`src/rtl/csi_lane_distributor.sv`:
```
// CSI-2 byte stream to N-lane word distributor feeding the D-PHY master adapter.
// Optional packet/pad statistics are enabled with `define CSI_LANE_DIST_STATS_EN.
module csi_lane_distributor #(
  parameter int N_DATA_LANES         = 4,
  parameter int HS_TX_WORD_BIT_WIDTH = 8,
  parameter int FIFO_DEPTH           = 64,
  parameter logic [HS_TX_WORD_BIT_WIDTH-1:0] PAD_BYTE = 8'h00
) (
  input  logic                                         hs_tx_word_clk,
  input  logic                                         rst,
  input  logic [HS_TX_WORD_BIT_WIDTH-1:0]              s_data,
  input  logic                                         s_valid,
  output logic                                         s_ready,
  input  logic                                         s_sop,
  input  logic                                         s_eop,
  output logic                                         tx_request_hs,
  output logic [15:0]                                  burst_size,
  input  logic                                         pop_en,
  output logic [N_DATA_LANES*HS_TX_WORD_BIT_WIDTH-1:0] pop_data,
  output logic                                         err_oversize,
  output logic                                         err_framing,
  output logic                                         err_underflow,
  input  logic                                         clear_err,
  output logic [15:0]                                  pkt_cnt,
  output logic [15:0]                                  pad_cnt
);

  localparam int W  = HS_TX_WORD_BIT_WIDTH;
  localparam int LW = N_DATA_LANES * W;
  localparam int AW = $clog2(FIFO_DEPTH);
  localparam int CW = AW + 1;
  localparam int IW = (N_DATA_LANES > 1) ? $clog2(N_DATA_LANES) : 1;
  localparam logic [IW-1:0] IDX_LAST = IW'(N_DATA_LANES - 1);
  localparam logic [CW-1:0] DEPTH_C  = CW'(FIFO_DEPTH);

  typedef enum logic [1:0] {
    S_IDLE = 2'd0,
    S_FILL = 2'd1,
    S_DROP = 2'd2,
    S_REQ  = 2'd3
  } state_t;

  state_t          state_r, state_n;
  logic [IW-1:0]   idx_r, idx_n, idx_eff_s;
  logic [LW-1:0]   asm_r, word_s, head_s;
  logic [LW-1:0]   mem_r [FIFO_DEPTH];
  logic [AW-1:0]   wr_ptr_r, rd_ptr_r, wr_addr_s, wr_ptr_n, rd_base_s, rd_ptr_n;
  logic [CW-1:0]   count_r, count_n, cnt_base_s, cnt_mid_s;
  logic [15:0]     burst_s;
  logic            acc_s, start_s, beat_s, flush_s, push_s, pop_s, go_req_s;
  logic            set_framing_s, set_oversize_s, set_underflow_s;
  logic            s_ready_r, tx_request_hs_r;
  logic [15:0]     burst_size_r;
  logic [LW-1:0]   pop_data_r;
  logic            err_oversize_r, err_framing_r, err_underflow_r;

  assign acc_s           = s_valid && s_ready_r;
  assign set_underflow_s = pop_en && !pop_s;
  assign burst_s         = 16'((32'(cnt_base_s) + 32'd1) * 32'(N_DATA_LANES));

  // Next-state and beat/pop decode; a start beat always lands in lane 0 of an empty FIFO.
  always_comb begin
    state_n        = state_r;
    idx_n          = idx_r;
    start_s        = 1'b0;
    beat_s         = 1'b0;
    flush_s        = 1'b0;
    push_s         = 1'b0;
    pop_s          = 1'b0;
    go_req_s       = 1'b0;
    set_framing_s  = 1'b0;
    set_oversize_s = 1'b0;
    word_s         = '0;
    case (state_r)
      S_IDLE: begin
        if (acc_s && s_sop) begin
          start_s = 1'b1;
        end else if (acc_s) begin
          set_framing_s = 1'b1;
        end else begin
          start_s = 1'b0;
        end
      end
      S_FILL: begin
        if (acc_s && s_sop) begin
          start_s       = 1'b1;
          flush_s       = 1'b1;
          set_framing_s = 1'b1;
        end else if (acc_s && (count_r == DEPTH_C)) begin
          set_oversize_s = 1'b1;
          flush_s        = 1'b1;
          idx_n          = '0;
          state_n        = s_eop ? S_IDLE : S_DROP;
        end else if (acc_s) begin
          beat_s = 1'b1;
        end else begin
          beat_s = 1'b0;
        end
      end
      S_DROP: begin
        if (acc_s && s_eop) begin
          state_n = S_IDLE;
        end else begin
          state_n = S_DROP;
        end
      end
      S_REQ: begin
        if (pop_en && (count_r != '0)) begin
          pop_s   = 1'b1;
          state_n = (count_r == CW'(1)) ? S_IDLE : S_REQ;
        end else begin
          pop_s = 1'b0;
        end
      end
      default: state_n = S_IDLE;
    endcase

    if (start_s) begin
      idx_eff_s  = '0;
      cnt_base_s = '0;
    end else begin
      idx_eff_s  = idx_r;
      cnt_base_s = count_r;
    end

    // Lanes below idx keep assembled bytes, lanes above it carry the pad value.
    for (int i = 0; i < N_DATA_LANES; i++) begin
      if (i == int'(idx_eff_s)) begin
        word_s[i*W +: W] = s_data;
      end else if (i < int'(idx_eff_s)) begin
        word_s[i*W +: W] = asm_r[i*W +: W];
      end else begin
        word_s[i*W +: W] = PAD_BYTE;
      end
    end

    if (start_s || beat_s) begin
      if (s_eop) begin
        push_s   = 1'b1;
        go_req_s = 1'b1;
        idx_n    = '0;
        state_n  = S_REQ;
      end else if (idx_eff_s == IDX_LAST) begin
        push_s  = 1'b1;
        idx_n   = '0;
        state_n = S_FILL;
      end else begin
        idx_n   = idx_eff_s + IW'(1);
        state_n = S_FILL;
      end
    end else begin
      go_req_s = 1'b0;
    end
  end

  // FIFO pointer/occupancy update and next show-ahead head word.
  always_comb begin
    if (flush_s) begin
      wr_addr_s = '0;
      rd_base_s = '0;
      cnt_mid_s = '0;
    end else begin
      wr_addr_s = wr_ptr_r;
      rd_base_s = rd_ptr_r;
      cnt_mid_s = count_r;
    end
    if (push_s) begin
      wr_ptr_n = wr_addr_s + AW'(1);
    end else begin
      wr_ptr_n = wr_addr_s;
    end
    if (pop_s) begin
      rd_ptr_n = rd_base_s + AW'(1);
    end else begin
      rd_ptr_n = rd_base_s;
    end
    count_n = cnt_mid_s + (push_s ? CW'(1) : CW'(0)) - (pop_s ? CW'(1) : CW'(0));
    if (count_n == '0) begin
      head_s = '0;
    end else if (push_s && (wr_addr_s == rd_ptr_n)) begin
      head_s = word_s;
    end else begin
      head_s = mem_r[rd_ptr_n];
    end
  end

  // Lane-word storage; contents are don't-care until pushed.
  always_ff @(posedge hs_tx_word_clk) begin
    if (!rst && push_s) begin
      mem_r[wr_addr_s] <= word_s;
    end
  end

  // State, FIFO bookkeeping, registered outputs and sticky errors.
  always_ff @(posedge hs_tx_word_clk) begin
    if (rst) begin
      state_r         <= S_IDLE;
      idx_r           <= '0;
      asm_r           <= '0;
      wr_ptr_r        <= '0;
      rd_ptr_r        <= '0;
      count_r         <= '0;
      s_ready_r       <= 1'b0;
      tx_request_hs_r <= 1'b0;
      burst_size_r    <= 16'd0;
      pop_data_r      <= '0;
      err_oversize_r  <= 1'b0;
      err_framing_r   <= 1'b0;
      err_underflow_r <= 1'b0;
    end else begin
      state_r         <= state_n;
      idx_r           <= idx_n;
      wr_ptr_r        <= wr_ptr_n;
      rd_ptr_r        <= rd_ptr_n;
      count_r         <= count_n;
      pop_data_r      <= head_s;
      s_ready_r       <= (state_n != S_REQ);
      tx_request_hs_r <= (state_n == S_REQ);
      asm_r           <= (start_s || beat_s) ? word_s : asm_r;
      burst_size_r    <= go_req_s ? burst_s : burst_size_r;
      err_oversize_r  <= set_oversize_s  ? 1'b1 : (clear_err ? 1'b0 : err_oversize_r);
      err_framing_r   <= set_framing_s   ? 1'b1 : (clear_err ? 1'b0 : err_framing_r);
      err_underflow_r <= set_underflow_s ? 1'b1 : (clear_err ? 1'b0 : err_underflow_r);
    end
  end

  assign s_ready       = s_ready_r;
  assign tx_request_hs = tx_request_hs_r;
  assign burst_size    = burst_size_r;
  assign pop_data      = pop_data_r;
  assign err_oversize  = err_oversize_r;
  assign err_framing   = err_framing_r;
  assign err_underflow = err_underflow_r;

`ifdef CSI_LANE_DIST_STATS_EN
  logic [15:0] pkt_cnt_r, pad_cnt_r;

  // Burst completions and pad bytes inserted at padded end-of-packet.
  always_ff @(posedge hs_tx_word_clk) begin
    if (rst) begin
      pkt_cnt_r <= 16'd0;
      pad_cnt_r <= 16'd0;
    end else begin
      pkt_cnt_r <= ((state_r == S_REQ) && (state_n == S_IDLE)) ? pkt_cnt_r + 16'd1 : pkt_cnt_r;
      pad_cnt_r <= go_req_s ? pad_cnt_r + 16'(IDX_LAST - idx_eff_s) : pad_cnt_r;
    end
  end

  assign pkt_cnt = pkt_cnt_r;
  assign pad_cnt = pad_cnt_r;
`else
  assign pkt_cnt = 16'd0;
  assign pad_cnt = 16'd0;
`endif

endmodule

```
`config.mk`:
```
export PLATFORM = asap7
export DESIGN_NAME = csi_lane_distributor
export DESIGN_NICKNAME = d
export VERILOG_FILES = /design/src/rtl/csi_lane_distributor.sv
export SDC_FILE = /design/constraint.sdc
export NUM_CORES = 2
export LEC_CHECK = 0
export ABC_CLOCK_PERIOD_IN_PS = 756
export BUFFER_PORTS_ARGS = -buffer_cell BUFx3_ASAP7_75t_R
export CAP_MARGIN = 25
export CORE_MARGIN = 1
export CORE_UTILIZATION = 55
export CORNER = TC
export DETAILED_ROUTE_END_ITERATION = 8
export GPL_TIMING_DRIVEN = 0
export PLACE_DENSITY = 0.76
export SYNTH_ARGS = -nofsm -noshare
export SYNTH_HDL_FRONTEND = slang
export SYNTH_SLANG_ARGS = --single-unit
```
`constraint.sdc`:
```
# times in ps, capacitances in fF
create_clock -name hs_tx_word_clk -period 756 [get_ports hs_tx_word_clk]
set_clock_uncertainty 10 [all_clocks]
set_input_delay 151.2 -clock hs_tx_word_clk [delete_from_list [all_inputs] [get_ports hs_tx_word_clk]]
set_output_delay 151.2 -clock hs_tx_word_clk [all_outputs]
set_load 5 [all_outputs]
```
==> run metrics <==
CP max stage cell=AOI211x1; DRC violations left=0; largest family of logic cells by synthesized area=compound AO/OA/AOI/OAI gates; gr usage total=0.207; compound-cell area share of the yosys netlist=0.308; Avg Inst Size Synth=0.133 µm²; Rel. slew slack=0.449; full die area=a little under 3000 µm²; peak supply drop=3.03 mV; XOR/XNOR Fraction of Synth Area=0.00282; cts bufs inserted=between 100 and 150; Tightest Hold Check Type=input pin to flop; fraction of layout cells with a size suffix above 1=0.380; worst reg-to-reg setup slack=~33 ps; IO Count=100; Pins Over Slew Limit=0; DR vias=around 120k; fin crit period=about 720 ps; crit-path max cell delay=76 ps; Cells after Synth=~11k; Syn-to-layout area delta=6.34%; Initial DRC Count=between 2k and 3k; Longest Clk Path Bufs=3; worst-margin pin slew=around 180 ps; final setup fails=0; Die Width=53.9 µm; PD cells=approximately 4400 nW/µm²; simple-gate share of the synthesized area=0.191; outcome=complete, no violations; largest net degree at the start of global routing=27; Seq cells post-synth=roughly 2.1k; Leak=about 1700 nW; Total Nets Final=between 10k and 15k; cell area after synthesis=1480 µm²; Ant. Diodes=0; sequential area share after synthesis=0.421; crit-path max FO=10; period utilisation layout=0.957; WP data arrival=between 800 and 900 ps; die height=approximately 54 µm; Worst Setup End Kind=flop; Cell variety after synth=between 40 and 50; final hold violation count=0; CTS Root Cell=BUFx16f; CP cell instances=AND4x2 > AOI211x1 > INVx3 > OA21x2 > NOR2x1 > FAx1 > OR2x2 > AO21x1 > OA211x2 > XNOR2x2 > NAND3x1 > OA31x2 > BUFx2 > AND5x1; Yosys warning total=1; Max Cap Violations=0; site row count=191; startpoint types=flop; first-pass GRT wire length=69.7 mm; Hold Buf Count CTS=0; Final Power=0.00701 W; starting density of the core=0.555; vias in the first global route=around 97k; RSZ-0062 raised after global routing=no; grt ovf=0; Post-synth ARST share=0; Core ar.=approximately 2700 µm²; hpwl dp=slightly below 40 mm; Detail Route Antenna Nets=0; H-tree levels=3; WL/cell=4.34 µm; PortBufs=59; Setup CP Type=flop to flop; worst skew pair latency=~120 ps; placer congestion estimate=between 0.7 and 0.8; Max Clock Freq=roughly 1.4 GHz; clk sinks=~2.1k; Req. time, crit path=840 ps; CTS tree=built; Worst-path clk slew=around 20 ps; CTS resizes=0; adder-cell share of the synthesized area=0.000138; 1st-pass router iterations=8; dominant synthesized flop cell=DFFHQNx1; final WL=52.3 mm; Placed Cells=around 12k; Non-Filler Instances=12.0k; DR vias/cell=approximately 9.6
-- worst paths after layout --
check	startpoint	endpoint	cells past startpoint
max	count_r[5]	pop_data[13]	14
min	clear_err	err_underflow	3
min reg2reg	burst_size[2]	burst_size[2]	1
max reg2reg	count_r[5]	pop_data[13]	14
-- cells in the final DEF (no fill, tap or decap), drive strengths merged, types with 7 or more instances in the layout --
master | synthesis | final
AND2 | 58 | 58
AO22 | 64 | 64
OA21 | 1961 | 1961
AO32 | 19 | 19
AND5 | 33 | 33
OA211 | 533 | 533
BUF | 1258 | 1493
NAND2 | 1703 | 1703
AOI211 | 266 | 266
OR3 | 210 | 210
OR4 | 328 | 328
OR2 | 77 | 77
INV | 458 | 496
OA33 | 65 | 65
TIELO | 1 | 40
AO211 | 31 | 31
AO31 | 35 | 35
AND4 | 42 | 42
AO21 | 972 | 972
DFFHQN | 2140 | 2140
AND3 | 159 | 159
AOI21 | 92 | 92
NOR2 | 483 | 483
XNOR2 | 19 | 19
AOI22 | 63 | 63
OAI21 | 49 | 49
XOR2 | 7 | 7
-- flip-flops by register name, indices dropped and copies added, names as in the netlist, 2 cells and up --
name	cells
wr_ptr_r	6
mem_r	2048
idx_r	2
rd_ptr_r	6
burst_size	8
pop_data	32
state_r	2
asm_r	24
count_r	7
-- cell usage after synthesis (all sizes together) (7+ instances only) --
| master | number | area share |
|---|---|---|
| AO32 | 19 | 0.0015 |
| OR4 | 328 | 0.023 |
| AOI22 | 63 | 0.0062 |
| NOR2 | 483 | 0.029 |
| XNOR2 | 19 | 0.0021 |
| AO211 | 31 | 0.0049 |
| NAND2 | 1703 | 0.10 |
| OAI21 | 49 | 0.0039 |
| INV | 458 | 0.014 |
| AO31 | 35 | 0.0055 |
| OA21 | 1961 | 0.13 |
| AND3 | 159 | 0.0094 |
| BUF | 1258 | 0.063 |
| OR2 | 77 | 0.0045 |
| AND4 | 42 | 0.0029 |
| OR3 | 210 | 0.012 |
| AND5 | 33 | 0.0061 |
| OA33 | 65 | 0.0064 |
| AND2 | 58 | 0.0035 |
| AO22 | 64 | 0.0057 |
| AOI21 | 92 | 0.0072 |
| AO21 | 972 | 0.057 |
| OA211 | 533 | 0.042 |
| DFFHQN | 2140 | 0.42 |
| AOI211 | 266 | 0.031 |
| XOR2 | 7 | 0.00076 |
-- through the flow --
stage	TNS, ps	hold slack, ps	worst slack, ps	area (µm²)	util
global route	0	42.6	35.9	1580	0.590
global placement	-249	51.0	-18.8	1510	0.563
detailed placement	-260	51.1	-19.2	1510	0.563
CTS	0	30.2	11.5	1580	0.590
floorplan	0	46.4	128	1480	-
finish	0	50.3	32.8	1580	0.590
-- worst max-delay path, delay by kind of cell, from the launching register on --
| family | cells | cell delay (ps) |
|---|---|---|
| buffers and inverters | 2 | 107 |
| AOI/OAI and AO/OA | 5 | 213 |
| xor gates and xnor gates | 1 | 43 |
| DFF | 1 | 76 |
| adders and majority gates | 1 | 45 |
| and+or+nand+nor | 5 | 189 |
-- layer usage --
layer / up-vias / wire [µm] / global-route usage / share of wire
M1: 38800 / - / - / -
M2: 62800 / 14700 / 0.409 / 0.28
M3: 11800 / 22900 / 0.385 / 0.44
M4: 1870 / 9950 / 0.121 / 0.19
M5: 249 / 4210 / 0.102 / 0.081
M6: 16 / 472 / 0.0111 / 0.0090
M7: - / 104 / 0.00341 / 0.0020
-- power by group --
| part | internal [W] | switching (W) |
|---|---|---|
| Clock | 0.00196 | 0.00129 |
| Sequential | 0.00340 | 0.0000217 |
| Combinational | 0.000135 | 0.000212 |
-- area by class of cell --
type / count / area, µm²
Buffer: 1258 / 93.2
Clock buffer: 173 / 64.8
Clock inverter: 42 / 5.34
Fill cell: 13100 / 1100
Inverter: 458 / 20.1
Multi-Input combinational cell: 7292 / 745
Sequential cell: 2140 / 624
Tap cell: 575 / 16.8
Tie cell: 40 / 1.75
Timing Repair Buffer: 62 / 5.48
-- cells by family after synthesis --
family	after synthesis
buffers and inverters	1716
XOR/XNOR	26
other	1
AND/OR/NAND/NOR	3103
adder cells (fa/ha/maj)	1
flip-flops	2140
AO/OA/AOI/OAI	4162
-- timing repair --
action	4_1_cts	5_1_grt
endpoints found under the setup margin	0	2
setup buffers	0	3
endpoints found under the hold margin	0	0
No activity file was read; power rests on OpenSTA's default activity.
